[src/rtl/rv_fetch_pkg.sv]
// rtl/rv_fetch_pkg.sv - shared constants for the instruction-fetch front end
package rv_fetch_pkg;
  localparam int          XLEN             = 32;
  localparam logic [31:0] RESET_PC_DEFAULT = 32'h0000_0000;
  localparam logic [31:0] NOP_INSTR        = 32'h0000_0013;
  localparam logic [31:0] PC_STEP          = 32'd4;
endpackage

[src/rtl/pc_fetch_unit_if.sv]
// rtl/pc_fetch_unit_if.sv - fetch unit control, memory and IF/ID bundle
interface pc_fetch_unit_if;
  import rv_fetch_pkg::*;

  logic            stall;
  logic            redirect_valid;
  logic [XLEN-1:0] redirect_target;
  logic [XLEN-1:0] instruction;
  logic [XLEN-1:0] PCs;
  logic            if_id_valid;
  logic [XLEN-1:0] if_id_pc;
  logic [XLEN-1:0] if_id_pc_plus4;
  logic [XLEN-1:0] if_id_instruction;
  logic            misaligned_redirect;
  logic [31:0]     fetch_count;

  modport master (
    input  stall, redirect_valid, redirect_target, instruction,
    output PCs, if_id_valid, if_id_pc, if_id_pc_plus4, if_id_instruction,
           misaligned_redirect, fetch_count
  );

  modport slave (
    output stall, redirect_valid, redirect_target, instruction,
    input  PCs, if_id_valid, if_id_pc, if_id_pc_plus4, if_id_instruction,
           misaligned_redirect, fetch_count
  );
endinterface

[src/rtl/if_id_reg.sv]
// rtl/if_id_reg.sv - IF/ID pipeline register with flush and NOP substitution
module if_id_reg #(
  parameter logic [31:0] RESET_PC  = rv_fetch_pkg::RESET_PC_DEFAULT,
  parameter logic [31:0] NOP_INSTR = rv_fetch_pkg::NOP_INSTR
) (
  input  logic        clk,
  input  logic        reset,
  input  logic        load_i,
  input  logic        flush_i,
  input  logic        hold_i,
  input  logic [31:0] pc_i,
  input  logic [31:0] instr_i,
  output logic        valid_o,
  output logic [31:0] pc_o,
  output logic [31:0] pc_plus4_o,
  output logic [31:0] instr_o
);
  import rv_fetch_pkg::*;

  logic        valid_q, valid_d;
  logic [31:0] pc_q, pc_d;
  logic [31:0] pc_plus4_q, pc_plus4_d;
  logic [31:0] instr_q, instr_d;

  always_comb begin
    valid_d    = valid_q;
    pc_d       = pc_q;
    pc_plus4_d = pc_plus4_q;
    instr_d    = instr_q;
    // Flush keeps pc/pc_plus4 so decode still sees the last real address.
    if (flush_i) begin
      valid_d = 1'b0;
      instr_d = NOP_INSTR;
    end else if (load_i && !hold_i) begin
      valid_d    = 1'b1;
      pc_d       = pc_i;
      pc_plus4_d = pc_i + PC_STEP;
      instr_d    = instr_i;
    end
  end

  always_ff @(posedge clk or negedge reset) begin
    if (!reset) begin
      valid_q    <= 1'b0;
      pc_q       <= '0;
      pc_plus4_q <= RESET_PC + PC_STEP;
      instr_q    <= NOP_INSTR;
    end else begin
      valid_q    <= valid_d;
      pc_q       <= pc_d;
      pc_plus4_q <= pc_plus4_d;
      instr_q    <= instr_d;
    end
  end

  assign valid_o    = valid_q;
  assign pc_o       = pc_q;
  assign pc_plus4_o = pc_plus4_q;
  assign instr_o    = valid_q ? instr_q : NOP_INSTR;
endmodule

[src/rtl/pc_fetch_unit.sv]
// rtl/pc_fetch_unit.sv - program counter, next-PC select, misalign flag and fetch counter
module pc_fetch_unit #(
  parameter logic [31:0] RESET_PC  = rv_fetch_pkg::RESET_PC_DEFAULT,
  parameter logic [31:0] NOP_INSTR = rv_fetch_pkg::NOP_INSTR
) (
  input logic            clk,
  input logic            reset,
  pc_fetch_unit_if.master fif
);
  import rv_fetch_pkg::*;

  logic [XLEN-1:0] pc_q, pc_d;
  logic            mis_q, mis_d;
  logic [31:0]     cnt_q, cnt_d;
  logic            load, flush, hold;

  // Priority: redirect beats stall, stall beats advance.
  always_comb begin
    pc_d  = pc_q;
    mis_d = 1'b0;
    cnt_d = cnt_q;
    load  = 1'b0;
    flush = 1'b0;
    hold  = 1'b0;
    if (fif.redirect_valid) begin
      pc_d  = {fif.redirect_target[XLEN-1:2], 2'b00};
      mis_d = |fif.redirect_target[1:0];
      flush = 1'b1;
    end else if (fif.stall) begin
      hold = 1'b1;
    end else begin
      pc_d  = pc_q + PC_STEP;
      cnt_d = cnt_q + 32'd1;
      load  = 1'b1;
    end
  end

  always_ff @(posedge clk or negedge reset) begin
    if (!reset) begin
      pc_q  <= RESET_PC;
      mis_q <= 1'b0;
      cnt_q <= '0;
    end else begin
      pc_q  <= pc_d;
      mis_q <= mis_d;
      cnt_q <= cnt_d;
    end
  end

  if_id_reg #(
    .RESET_PC  (RESET_PC),
    .NOP_INSTR (NOP_INSTR)
  ) u_if_id_reg (
    .clk        (clk),
    .reset      (reset),
    .load_i     (load),
    .flush_i    (flush),
    .hold_i     (hold),
    .pc_i       (pc_q),
    .instr_i    (fif.instruction),
    .valid_o    (fif.if_id_valid),
    .pc_o       (fif.if_id_pc),
    .pc_plus4_o (fif.if_id_pc_plus4),
    .instr_o    (fif.if_id_instruction)
  );

  assign fif.PCs                 = pc_q;
  assign fif.misaligned_redirect = mis_q;
  assign fif.fetch_count         = cnt_q;
endmodule

[src/flat_wrapper.sv]
// flat-port wrapper written by rule: the top's interface ports become plain ports
module pc_fetch_unit_flat import rv_fetch_pkg::*;
#(
  parameter logic [31:0] RESET_PC  = rv_fetch_pkg::RESET_PC_DEFAULT,
  parameter logic [31:0] NOP_INSTR = rv_fetch_pkg::NOP_INSTR
)
  (clk, reset, fif_stall, fif_redirect_valid, fif_redirect_target, fif_instruction, fif_PCs, fif_if_id_valid, fif_if_id_pc, fif_if_id_pc_plus4, fif_if_id_instruction, fif_misaligned_redirect, fif_fetch_count);
  pc_fetch_unit_if fif_i ();
  input logic clk;
  input logic reset;
  input wire logic [$bits(fif_i.stall)-1:0] fif_stall;
  input wire logic [$bits(fif_i.redirect_valid)-1:0] fif_redirect_valid;
  input wire logic [$bits(fif_i.redirect_target)-1:0] fif_redirect_target;
  input wire logic [$bits(fif_i.instruction)-1:0] fif_instruction;
  output wire logic [$bits(fif_i.PCs)-1:0] fif_PCs;
  output wire logic [$bits(fif_i.if_id_valid)-1:0] fif_if_id_valid;
  output wire logic [$bits(fif_i.if_id_pc)-1:0] fif_if_id_pc;
  output wire logic [$bits(fif_i.if_id_pc_plus4)-1:0] fif_if_id_pc_plus4;
  output wire logic [$bits(fif_i.if_id_instruction)-1:0] fif_if_id_instruction;
  output wire logic [$bits(fif_i.misaligned_redirect)-1:0] fif_misaligned_redirect;
  output wire logic [$bits(fif_i.fetch_count)-1:0] fif_fetch_count;
  assign fif_i.stall = fif_stall;
  assign fif_i.redirect_valid = fif_redirect_valid;
  assign fif_i.redirect_target = fif_redirect_target;
  assign fif_i.instruction = fif_instruction;
  assign fif_PCs = fif_i.PCs;
  assign fif_if_id_valid = fif_i.if_id_valid;
  assign fif_if_id_pc = fif_i.if_id_pc;
  assign fif_if_id_pc_plus4 = fif_i.if_id_pc_plus4;
  assign fif_if_id_instruction = fif_i.if_id_instruction;
  assign fif_misaligned_redirect = fif_i.misaligned_redirect;
  assign fif_fetch_count = fif_i.fetch_count;
  pc_fetch_unit #(.RESET_PC(RESET_PC), .NOP_INSTR(NOP_INSTR)) u_core (.clk(clk), .reset(reset), .fif(fif_i));
endmodule
[config.mk]
export PLATFORM = ihp-sg13g2
export DESIGN_NAME = pc_fetch_unit_flat
export DESIGN_NICKNAME = d
export VERILOG_FILES = /design/src/rtl/rv_fetch_pkg.sv /design/src/rtl/pc_fetch_unit_if.sv /design/src/rtl/if_id_reg.sv /design/src/rtl/pc_fetch_unit.sv /design/src/flat_wrapper.sv
export SDC_FILE = /design/constraint.sdc
export NUM_CORES = 1
export LEC_CHECK = 0
export BUFFER_PORTS_ARGS = -buffer_cell sg13g2_buf_2
export CAP_MARGIN = 20
export CORE_MARGIN = 25
export CORE_UTILIZATION = 48
export CTS_CLUSTER_DIAMETER = 200
export DETAILED_ROUTE_END_ITERATION = 10
export PLACE_DENSITY = 0.76
export SLEW_MARGIN = 5
export SYNTH_ARGS = -nofsm -noshare
export SYNTH_HDL_FRONTEND = slang
export SYNTH_SLANG_ARGS = --single-unit
[constraint.sdc]
create_clock -name clk -period 1.4 [get_ports clk]
set_input_delay 0.28 -clock clk [delete_from_list [all_inputs] [get_ports clk]]
set_output_delay 0.28 -clock clk [all_outputs]
set_load 0.005 [all_outputs]
# Word level (Yosys, flattened, before mapping)
# Cells that the tools add are included.
# Widths: inputs -> output; s select.
# totals
ff_bits,162
inputBits,68
output_inout_bits,162
elab_cells,32
# op_classes
addsub,2
n_eq_ne,1
mux,13
bitwise_logic,3
n_reduce_logical,6
# ops
cell,count
$mux 32,5
$add 32x1->32 const B,1
$add 32x3->32 const B,1
$mux 1,8
$reduce_and 2->1,2
$not 1->1,3
$ne 2x1->1 const B,1
$reduce_bool 2->1,1
$reduce_or 2->1,1
$logic_and 1x1->1,1
$logic_not 1->1,1

# Logic depth before layout (Yosys ltp)
# Gate-level depths: netlist of run 1.
# logic_depth
word_depth,6
mapped_depth,9
depth_no_buf,5

# Modules after synthesis
# From an unflattened synthesis of run 1, not the netlist that was laid out.
# hier_totals
hier_cells,768
area_unflattened_um2,13862.7
# by_module_without_submodules
mod,instances,cells_per_inst,area_per_inst_um2,seq_area_each_um2
if_id_reg,1,449,8083.9,4653.9
pc_fetch_unit,1,319,5778.9,3086.3

# Worst setup path before layout of run 1
# OpenSTA, ideal clock, no wires.
# synth_timing
path_kind,input to register
startpoint,input fif_redirect_valid
endpoint,register u_core.cnt_q[24] (netlist: u_core.fif.fetch_count[24])
setup_time_ps,124
t_arrival_ps,1358
t_required_ps,1276
setup_slack_ps,-81
stages,8
path_buffers,3
cell_sequence,buf_4 > or2_1 > buf_2 > nor4_2 > nand4_1 > buf_4 > nor3_2 > xor2_1
# synth_between
elab_chain_len,2
# synth_rtl
element,line_no,rtl
from (decl),flat_wrapper.sv:12,input wire logic [$bits(fif_i.redirect_valid)-1:0] fif_redirect_valid;
$not 1->1 (no source line),n/a,
$reduce_and 2->1 (no source line),n/a,
to (signal assigned),pc_fetch_unit.sv:46,cnt_q <= cnt_d;
to (decl),pc_fetch_unit.sv:14,"logic [31:0] cnt_q, cnt_d;"
# Every way passes these cells.
# A chain may end at the register's enable or synchronous reset.

# Worst setup path after layout of run 1
# layout_timing
startpoint,register u_core.pc_q[12] (netlist: u_core.fif.PCs[12])
endpoint,register u_core.u_if_id_reg.pc_plus4_q[19] (netlist: u_core.u_if_id_reg.pc_plus4_o[19])
# layout_between
elab_chain_len,1
# layout_rtl
element,line_no,rtl
from (decl),pc_fetch_unit.sv:12,"logic [XLEN-1:0] pc_q, pc_d;"
from (signal assigned),pc_fetch_unit.sv:44,pc_q <= pc_d;
$add 32x3->32,if_id_reg.sv:37,pc_plus4_d = pc_i + PC_STEP;
to (signal assigned),if_id_reg.sv:46,pc_plus4_q <= RESET_PC + PC_STEP;
to (signal assigned),if_id_reg.sv:51,pc_plus4_q <= pc_plus4_d;
to (decl),if_id_reg.sv:22,"logic [31:0] pc_plus4_q, pc_plus4_d;"
# Every way passes these cells.

==> results of run 1 <==
## sequential cells by signal (all words and copies together), names as in the netlist
| name | count |
|---|---|
| u_core.u_if_id_reg.pc_o | 30 |
| u_core.fif.misaligned_redirect | 1 |
| u_core.fif.PCs | 30 |
| u_core.u_if_id_reg.valid_o | 1 |
| u_core.fif.fetch_count | 32 |
| u_core.u_if_id_reg.instr_q | 32 |
| u_core.u_if_id_reg.pc_plus4_o | 30 |
## repair_timing
| item | CTS | global route |
|---|---|---|
| endpoints found under the setup margin | 0 | 38 |
| resized for setup | 0 | 19 |
| setup buffers | 0 | 5 |
## report_power, final
part           total [uW]  internal, uW  switching, uW
combinational        1200           576            627
clock                4860          3390           1470
sequential           6810          6600            210
## cells in the mapped netlist, drive strengths merged
cell    count
tielo       1
nand3      18
dfrbpq    156
nor2       25
and4        4
and2       32
nor2b       1
xnor2      61
nand4      12
or2         1
o21ai      66
nand2     150
a21oi      33
or4         2
xor2       30
and3        3
or3         1
inv        18
nor4       12
buf        66
nor3       26
mux2       25
## cell families (layout without fill, tap and decap cells)
group / count (synthesis) / after routing / synth area share [%]
XOR/XNOR: 91 / 91 / 9.89
AND/OR/NAND/NOR: 287 / 287 / 18.2
buffers and inverters: 84 / 421 / 4.48
flip-flops: 156 / 156 / 57.2
AO/OA/AOI/OAI: 99 / 99 / 6.72
other: 1 / 6 / 0.0543
multiplexers: 25 / 25 / 3.40
## worst max-delay path by stage
stage | from | end | slack [ns] | depth (start not counted)
finish | u_core.fif.PCs[12] | u_core.u_if_id_reg.pc_plus4_o[19] | 0.08 | 7
floorplan | fif_redirect_valid | u_core.fif.fetch_count[24] | -0.03 | 8
global placement | fif_redirect_valid | u_core.fif.fetch_count[24] | 0.06 | 8
CTS | u_core.fif.fetch_count[3] | u_core.fif.fetch_count[22] | 0.01 | 7
detailed placement | fif_redirect_valid | u_core.fif.fetch_count[27] | 0.02 | 8
global route | u_core.fif.PCs[5] | u_core.fif.PCs[25] | -0.009 | 7
## layer usage
metal	up-vias	wire [microns]	track usage, %
Metal2	2712	17200	22.1
Metal4	4	879	0.193
Metal3	102	14000	14.3
Metal1	3247	-	-
Metal5	-	36	0
## layout make-up
class,instances,area [sq um]
sequential,156,7650
clock inverter,4,21.8
tie,6,43.5
multi-input combinational,502,5180
timing repair buffer,350,3030
inverter,18,98.0
fill,1342,9470
clock buffer,49,1500
## worst max-delay path, cell delays in order (launching register included)
cell and delay [ns]:
dfrbpq_1 0.19, nand4_1 0.16, or4_1 0.28, buf_4 0.12, buf_1 0.12, nor3_1 0.14, xnor2_1 0.12, o21ai_1 0.06
## through the flow
step	cells	TNS (ns)	setup slack [ns]
final	1085	0	0.0824
after global routing	1085	-0.0160	-0.00941
after CTS	1080	0	0.0113
after detailed placement	1027	0	0.0205
after global placement	1027	0	0.0569
after floorplan	748	-0.187	-0.0275
## cell usage in the layout, fill, tap and decap left out, types with 25 or more instances in the layout
cell type,instances
a21oi_1,33
and2_1,32
buf_1,102
buf_2,243
buf_8,34
dfrbpq_1,154
mux2_1,25
nand2_1,149
nor2_1,25
o21ai_1,66
xnor2_1,61
xor2_1,30
==> summary.txt, run 1 <==
Floorplan
  – # IOs: 230
  – Tapcells: 0
  – Site Rows: 43
  – Die ar.: 47,000 sq um
  – DIE WIDTH: 217 microns
  – Starting Density: 49.5%
  – Die H: 217 microns
  – Core box area: 27,000 sq um

Clock network
  – Worst skew pair latency: 0.37 ns
  – CTS tree: done
  – Reg clk slew, reported paths: 0.03 ns
  – H-Tree Depth: 5
  – CTS Buf Count: 49
  – CTS root buffer: buf_8
  – Post-CTS Hold Buffers: 0
  – Clk sink count: 156
  – CTS Buffer Depth: 3

Routing
  – Vias per cell: 5.59
  – Final wirelength: 32,100 microns
  – Drt wl/cell: 29.6 microns
  – Post-route ant nets: 0
  – First DRT Iteration DRCs: 363
  – DR DRC count: 0
  – Pre-antenna DRT Iters: 5
  – Via Count: 6,065

Synthesis
  – Distinct cells, synth: 26
  – Top cells by area, synth: dfrbpq_1 (57%), nand2_1 (8.2%), xnor2_1 (6.6%)
  – Sequential area share after synthesis: 57.2%
  – Syn Area/Cell: 18.0 sq um
  – Yosys top cell by area: dfrbpq_1
  – FF+latch count, synth: 156
  – Synth Cell Area: 13,400 sq um
  – Syn Inst Count: 743
  – Synth Warn #: 1
  – Area share of the largest cell type after synthesis: 57.2%

Placed design
  – Hpwl dp: 25,400 microns
  – Placement Cell Area: 15,800 sq um
  – RePlAce Congestion: 0.576
  – PortBufs: 223

Global routing
  – Vias in the first global route: 6,406
  – Largest net degree at the start of global routing: 17
  – Initial antenna violation count: 0
  – First-pass GRT wire length: 48,000 microns
  – Global Route Usage Sum: 8.96%
  – Grt ovf: 0

Setup path
  – Reg2reg end: u_core.u_if_id_reg.pc_plus4_o[19]
  – Setup CP Type: flip-flop to flip-flop
  – WP data arrival: 1.56 ns
  – R2R Setup Slk: 0.08 ns
  – CP endpoint kind: flip-flop
  – Reg2reg start: u_core.fif.PCs[12]
  – CP startpoint kind: flip-flop
  – Critical Path RT: 1.64 ns
  – Crit-path max FO: 8
  – Reg2Reg Depth: 7

Flow run
  – Maxcap violations: 0

Status
  – Outcome: complete, but fails checks
  – Violated checks: fanout limit

STA
  – Tcrit/Tclk final: 94.1%
  – Clock Skew: 0.00498 ns
  – RSZ-0062 raised after global routing: yes
  – Endpoints failing setup: 0
  – Minimum hold slack: 0.0712 ns
  – Final hold violations: 0
  – Minimum clock period: 1.32 ns
  – Relative slew margins: 87.3%
  – Max-fanout violation count: 1
  – Slew @ Worst Pin: 0.317 ns
  – Fmax: 0.759 GHz
  – Fin. max-slew vios: 0

Power
  – Maximum VDD drop: 17.2 mV
  – Pwr Density: 735 nW/um^2
  – PnR Total Power: 12,900 uW
  – Total leakage power: 0.715 uW

Hold path
  – Hold crit path type: input port to flip-flop
  – Hold Startpoint: fif_redirect_target[30]
  – Hold path cells: 3
  – Hold endpoint: u_core.fif.PCs[30]

Final layout
  – Fraction of layout cells with a size suffix above 1: 29.1%
  – N_diodes: 0
  – Final core utilization: 64.9%
  – Layout Nets: 1,151
  – Final Instance Area: 17,500 sq um
  – Area growth from synthesis to layout: 31.2%
Power figures use the tool's default switching activity.
==> inputs of run 2 (changes only) <==
--- a/config.mk
+++ b/config.mk
@@ -11,7 +11,7 @@
 export CORE_UTILIZATION = 48
 export CTS_CLUSTER_DIAMETER = 200
 export DETAILED_ROUTE_END_ITERATION = 10
-export PLACE_DENSITY = 0.76
+export PLACE_DENSITY = 0.8
 export SLEW_MARGIN = 5
 export SYNTH_ARGS = -nofsm -noshare
 export SYNTH_HDL_FRONTEND = slang
==> summary.txt, run 2 (synthesis gave the netlist of run 1 again) <==
Floorplan
  – Tapcells: 0 (unchanged)
  – Die H: 217 microns (unchanged)
  – # IOs: 230 (unchanged)
  – Site Rows: 43 (unchanged)
  – DIE WIDTH: 217 microns (unchanged)
  – Die ar.: 47,000 sq um (unchanged)
  – Core box area: 27,000 sq um (unchanged)
  – Starting Density: 49.5% (unchanged)

Routing
  – DR DRC count: 0 (unchanged)
  – Final wirelength: 31,800 microns (was 32,100 microns)
  – Pre-antenna DRT Iters: 4 (was 5)
  – First DRT Iteration DRCs: 345 (was 363)
  – Vias per cell: 5.61 (was 5.59)
  – Via Count: 6,077 (was 6,065)
  – Post-route ant nets: 0 (unchanged)
  – Drt wl/cell: 29.3 microns (was 29.6 microns)

Final layout
  – Commonest non-fill, non-tap cell in the layout: buf_2 (unchanged)
  – Fraction of layout cells with a size suffix above 1: 29.3% (was 29.1%)
  – Layout Nets: 1,150 (was 1,151)
  – Fin cells: 1,084 (was 1,085)
  – N_diodes: 0 (unchanged)
  – Most frequent cells in the layout: buf_2 (240), dfrbpq_1 (152), nand2_1 (149), buf_1 (100), o21ai_1 (66) (was buf_2 (243), dfrbpq_1 (154), nand2_1 (149), buf_1 (102), o21ai_1 (66))
  – Area growth from synthesis to layout: 31.4% (was 31.2%)
  – Filler cells: 1,271 (was 1,342)
  – Final core utilization: 65.0% (was 64.9%)

STA
  – Tcrit/Tclk final: 95.2% (was 94.1%)
  – Endpoints failing setup: 0 (unchanged)
  – Final hold violations: 0 (unchanged)
  – RSZ-0062 raised after global routing: yes (unchanged)
  – Minimum clock period: 1.33 ns (was 1.32 ns)
  – Relative slew margins: 88.5% (was 87.3%)
  – Fmax: 0.750 GHz (was 0.759 GHz)
  – Setup ws final: 0.0673 ns (was 0.0824 ns)
  – Max-fanout violation count: 1 (unchanged)
  – Fin. max-slew vios: 0 (unchanged)
  – Slew @ Worst Pin: 0.289 ns (was 0.317 ns)
  – Clock Skew: 0.00634 ns (was 0.00498 ns)
  – Sum of negative setup slack: 0 ns (unchanged)

Power
  – Maximum VDD drop: 12.0 mV (was 17.2 mV)
  – Pwr Density: 735 nW/um^2 (about the same)
  – Total leakage power: 0.730 uW (was 0.715 uW)

Flow run
  – Maxcap violations: 0 (unchanged)

Global routing
  – Initial antenna violation count: 0 (unchanged)
  – Global Route Usage Sum: 8.89% (was 8.96%)
  – Grt ovf: 0 (unchanged)
  – Largest net degree at the start of global routing: 17 (unchanged)
  – Vias in the first global route: 6,379 (was 6,406)
  – First-pass GRT wire length: 47,200 microns (was 48,000 microns)

Clock network
  – CTS root buffer: buf_8 (unchanged)
  – CTS Buffer Depth: 3 (unchanged)
  – Clk sink count: 156 (unchanged)
  – Worst skew pair latency: 0.37 ns (about the same)
  – CTS Buf Count: 49 (unchanged)
  – Reg clk slew, reported paths: 0.03 ns (about the same)
  – H-Tree Depth: 5 (unchanged)
  – CTS tree: done (unchanged)

Hold path
  – Hold endpoint: u_core.fif.PCs[12] (was u_core.fif.PCs[30])
  – Hold path cells: 3 (unchanged)
  – Hold Startpoint: fif_redirect_target[12] (was fif_redirect_target[30])
  – Hold crit path type: input port to flip-flop (unchanged)

Placed design
  – Hpwl dp: 25,300 microns (was 25,400 microns)
  – Dpl cells: 1,027 (unchanged)
  – PortBufs: 223 (unchanged)
  – RePlAce Congestion: 0.575 (was 0.576)
  – Worst slack, placed: -0.00536 ns (was 0.0205 ns)

Setup path
  – Crit-path max FO: 8 (unchanged)
  – Reg2reg end: u_core.fif.fetch_count[22] (was u_core.u_if_id_reg.pc_plus4_o[19])
  – CP cell instances: nand4_1 -> buf_2 -> nor4_2 -> nand4_1 -> buf_2 -> buf_8 -> nor3_2 -> xor2_1 (was nand4_1 -> or4_1 -> buf_4 -> buf_1 -> nor3_1 -> xnor2_1 -> o21ai_1)
  – Critical Path RT: 1.64 ns (about the same)
  – CP startpoint kind: flip-flop (unchanged)
  – Setup CP Type: flip-flop to flip-flop (unchanged)
  – WP data arrival: 1.58 ns (was 1.56 ns)
  – CP max-delay cell: dfrbpq_2 (was or4_1)
  – Critical path's largest stage delay: 0.20 ns (was 0.28 ns)
  – R2R Setup Slk: 0.07 ns (was 0.08 ns)
  – Reg2Reg Depth: 8 (was 7)
  – CP endpoint kind: flip-flop (unchanged)
  – Reg2reg start: u_core.fif.fetch_count[4] (was u_core.fif.PCs[12])

Status
  – Outcome: complete, but fails checks (unchanged)
  – Violated checks: fanout limit (unchanged)
-- run 2: worst max-delay path by stage --
| stage | from | to | slack, ns | cells past startpoint |
|---|---|---|---|---|
| after detailed placement | fif_redirect_valid | u_core.fif.fetch_count[22] | -0.005 | 8 |
| final | u_core.fif.fetch_count[4] | u_core.fif.fetch_count[22] | 0.07 | 8 |
| after global routing | u_core.fif.fetch_count[5] | u_core.fif.fetch_count[24] | -0.04 | 8 |
| after floorplan | fif_redirect_valid | u_core.fif.fetch_count[24] | -0.03 | 8 |
| after global placement | fif_redirect_valid | u_core.fif.fetch_count[24] | 0.03 | 8 |
| after CTS | u_core.fif.fetch_count[3] | u_core.fif.fetch_count[22] | 0.0003 | 7 |
-- run 2: cell type report --
cell class	instances	area [sq um]	share of cell area [%]
inverters	18	98.0	0.558
clock buffers	49	1500	8.57
repair buffers	349	3060	17.4
clock inverters	4	21.8	0.124
tie cells	6	43.5	0.248
flip-flops and latches	156	7650	43.6
multi-input cells	502	5180	29.5
-- run 2: worst max-delay path, delay by kind of cell, from the launching register on --
kind / cells / cell delay (ns)
xor gates and xnor gates: 1 / 0.12
DFF: 1 / 0.20
buffers and inverters: 3 / 0.37
and+or+nand+nor: 4 / 0.53
-- run 2: metrics by stage --
| step | hold WS (ns) | total power (uW) | cell area, sq um |
|---|---|---|---|
| global placement | 0.270 | 8040 | 15900 |
| floorplan | 0.264 | 7310 | 13400 |
| global route | 0.0492 | 13300 | 17600 |
| finish | 0.0766 | 12900 | 17600 |
| detailed placement | 0.273 | 8070 | 15900 |
| CTS | 0.0546 | 12900 | 17400 |
-- run 2: power by group --
| group | internal [uW] | total [uW] | switching [uW] |
|---|---|---|---|
| registers | 6610 | 6830 | 223 |
| logic | 581 | 1200 | 617 |
| clock network | 3390 | 4870 | 1470 |
| total | 10600 | 12900 | 2310 |
-- run 2: what timing repair did --
item,4_1_cts,5_1_grt
pin swaps,1,8
hold buffers,0,0
cloned,0,0
setup endpoints to repair,2,21
setup buffers,1,3
resized for setup,0,16
-- run 2: layer usage --
metal	vias up	track usage, %	part of all wire [%]	wire (microns)
Metal4	3	0.0920	2.2	713
Metal5	-	0	0.14	43
Metal3	91	14.7	45	14300
Metal1	3255	-	-	-
Metal2	2728	21.5	53	16700
==> inputs of run 3 (changes only) <==
--- a/config.mk
+++ b/config.mk
@@ -7,11 +7,13 @@
 export LEC_CHECK = 0
 export BUFFER_PORTS_ARGS = -buffer_cell sg13g2_buf_2
 export CAP_MARGIN = 20
+export CELL_PAD_IN_SITES_DETAIL_PLACEMENT = 1
+export CELL_PAD_IN_SITES_GLOBAL_PLACEMENT = 2
 export CORE_MARGIN = 25
-export CORE_UTILIZATION = 48
+export CORE_UTILIZATION = 31
 export CTS_CLUSTER_DIAMETER = 200
 export DETAILED_ROUTE_END_ITERATION = 10
-export PLACE_DENSITY = 0.8
+export PLACE_DENSITY = 0.78
 export SLEW_MARGIN = 5
 export SYNTH_ARGS = -nofsm -noshare
 export SYNTH_HDL_FRONTEND = slang
==> summary.txt, run 3 (synthesis gave the netlist of run 1 again) <==
Final layout
  – Area growth from synthesis to layout: 32.9% (was 31.4%)
  – Filler cells: 2,879 (was 1,271)
  – Final Instance Area: 17,700 sq um (was 17,600 sq um)
  – Fraction of layout cells with a size suffix above 1: 29.2% (was 29.3%)
  – N_diodes: 0 (unchanged)
  – Commonest non-fill, non-tap cell in the layout: buf_2 (unchanged)
  – Final core utilization: 42.0% (was 65.0%)
  – Layout Nets: 1,164 (was 1,150)
  – Register area: 7650 sq um (about the same)
  – Footprint of the multi-input gates: 5160 sq um (was 5180 sq um)
  – Most frequent cells in the layout: buf_2 (240), dfrbpq_1 (153), nand2_1 (150), buf_1 (106), o21ai_1 (66) (was buf_2 (240), dfrbpq_1 (152), nand2_1 (149), buf_1 (100), o21ai_1 (66))

Clock network
  – Post-CTS Hold Buffers: 0 (unchanged)
  – CTS Buffer Depth: 3 (unchanged)
  – Clk sink count: 156 (unchanged)
  – CTS Buf Count: 49 (unchanged)
  – CTS tree: done (unchanged)
  – H-Tree Depth: 5 (unchanged)
  – CTS root buffer: buf_8 (unchanged)
  – Reg clk slew, reported paths: 0.03 ns (about the same)
  – Worst skew pair latency: 0.37 ns (about the same)

Setup path
  – CP endpoint kind: flip-flop (unchanged)
  – CP Capture Point: u_core.fif.PCs[31] (was u_core.fif.fetch_count[22])
  – Crit-path max FO: 8 (unchanged)
  – Reg2reg end: u_core.fif.PCs[31] (was u_core.fif.fetch_count[22])
  – R2R Setup Slk: 0.03 ns (was 0.07 ns)
  – CP startpoint kind: flip-flop (unchanged)
  – WP data arrival: 1.62 ns (was 1.58 ns)
  – Critical Path RT: 1.64 ns (about the same)
  – Reg2reg start: u_core.fif.PCs[3] (was u_core.fif.fetch_count[4])
  – Reg2Reg Depth: 6 (was 8)
  – Worst setup startpoint: u_core.fif.PCs[3] (was u_core.fif.fetch_count[4])
  – Setup CP Type: flip-flop to flip-flop (unchanged)

Floorplan
  – Starting Density: 31.6% (was 49.5%)
  – Tapcells: 0 (unchanged)
  – Die ar.: 66,300 sq um (was 47,000 sq um)
  – DIE WIDTH: 258 microns (was 217 microns)
  – Die H: 258 microns (was 217 microns)
  – Core box area: 42,200 sq um (was 27,000 sq um)
  – # IOs: 230 (unchanged)
  – Site Rows: 54 (was 43)

Routing
  – Post-route ant nets: 0 (unchanged)
  – Drt wl/cell: 32.2 microns (was 29.3 microns)
  – Routed wl Metal4: 144 microns (was 713 microns)
  – DR DRC count: 0 (unchanged)
  – Via Count: 6,130 (was 6,077)
  – First DRT Iteration DRCs: 282 (was 345)
  – WL Metal2: 18,600 microns (was 16,700 microns)
  – Vias per cell: 5.58 (was 5.61)
  – Final wirelength: 35,300 microns (was 31,800 microns)
  – Pre-antenna DRT Iters: 4 (unchanged)
  – Metal3 wire length: 16,500 microns (was 14,300 microns)

Status
  – Outcome: complete, but fails checks (unchanged)
  – Violated checks: fanout limit (unchanged)

Global routing
  – First-pass GRT wire length: 51,900 microns (was 47,200 microns)
  – Grt ovf: 0 (unchanged)
  – Metal3 Use GR: 12.0% (was 14.7%)
  – Initial antenna violation count: 0 (unchanged)
  – Global Route Usage Sum: 7.09% (was 8.89%)
  – Grt Metal4 use: 0% (was 0.0920%)
  – Largest net degree at the start of global routing: 17 (unchanged)
  – Metal2 usage: 16.9% (was 21.5%)
  – Most Crowded Layer GR: Metal2 (unchanged)
  – Vias in the first global route: 6,738 (was 6,379)

STA
  – Clock Skew: 0.00577 ns (was 0.00634 ns)
  – RSZ-0062 raised after global routing: yes (unchanged)
  – Fmax: 0.728 GHz (was 0.750 GHz)
  – Endpoints failing setup: 0 (unchanged)
  – Max-fanout violation count: 1 (unchanged)
  – Relative slew margins: 87.2% (was 88.5%)
  – Final hold violations: 0 (unchanged)
  – Tcrit/Tclk final: 98.2% (was 95.2%)
  – Minimum hold slack: 0.0766 ns (about the same)
  – Fin. max-slew vios: 0 (unchanged)
  – Minimum clock period: 1.37 ns (was 1.33 ns)
  – Slew @ Worst Pin: 0.320 ns (was 0.289 ns)
  – Sum of negative setup slack: 0 ns (unchanged)

Placed design
  – PortBufs: 223 (unchanged)
  – Placement Cell Area: 16,100 sq um (was 15,900 sq um)
  – Hpwl dp: 28,700 microns (was 25,300 microns)
  – RePlAce Congestion: 0.569 (was 0.575)

Power
  – Maximum VDD drop: 10.7 mV (was 12.0 mV)
  – Pwr Density: 732 nW/um^2 (was 735 nW/um^2)
  – Total leakage power: 1.56 uW (was 0.730 uW)

Flow run
  – Maxcap violations: 0 (unchanged)

Hold path
  – Hold crit path type: input port to flip-flop (unchanged)
[run 3: how the worst min path moves through the flow]
| stage | start | end | cells past startpoint |
|---|---|---|---|
| finish | fif_redirect_target[25] | u_core.fif.PCs[25] | 3 |
| global route | fif_redirect_target[26] | u_core.fif.PCs[26] | 3 |
| CTS | fif_redirect_target[19] | u_core.fif.PCs[19] | 3 |
| detailed placement | u_core.fif.fetch_count[31] | u_core.fif.fetch_count[31] | 1 |
| global placement | u_core.fif.fetch_count[31] | u_core.fif.fetch_count[31] | 1 |
| floorplan | u_core.fif.fetch_count[31] | u_core.fif.fetch_count[31] | 1 |
[run 3: per-layer routing]
metal   part of all wire [%]  vias up
Metal1                     -     3276
Metal2                    53     2819
Metal3                    47       35
Metal4                  0.41        0
Metal5                     0        -
[run 3: layout make-up]
type | instances | share of cell area, %
Sequential cell | 156 | 43.1
Multi-Input combinational cell | 502 | 29.1
Timing Repair Buffer | 363 | 18.5
Clock buffer | 49 | 8.47
Inverter | 18 | 0.552
Tie cell | 6 | 0.245
Clock inverter | 4 | 0.123
[run 3: worst max-delay path, stage by stage (launching register included)]
cell	delay [ns]
dfrbpq_1	0.18
nand4_1	0.18
or4_1	0.29
buf_2	0.14
nor3_1	0.24
xnor2_1	0.15
o21ai_1	0.07
[run 3: where the power goes]
| group | total, uW | switching (uW) | internal, uW |
|---|---|---|---|
| registers | 6790 | 190 | 6600 |
| logic | 1270 | 657 | 611 |
| clock network | 4930 | 1530 | 3390 |
[run 3: what timing repair did]
action / 4_1_cts / 5_1_grt
setup endpoints to repair: 31 / 36
setup buffers: 1 / 6
pin swaps: 2 / 2
gates resized for setup: 2 / 10
cloned: 0 / 0
[run 3: through the flow]
step           std cells  power (uW)  worst slack [ns]
2_1_floorplan        748        7310           -0.0275
3_3_place_gp        1038        8110            -0.165
3_5_place_dp        1038        8140            -0.185
4_1_cts             1092       13100           0.00568
5_1_grt             1098       13500           -0.0381
6_report            1098       13000            0.0255
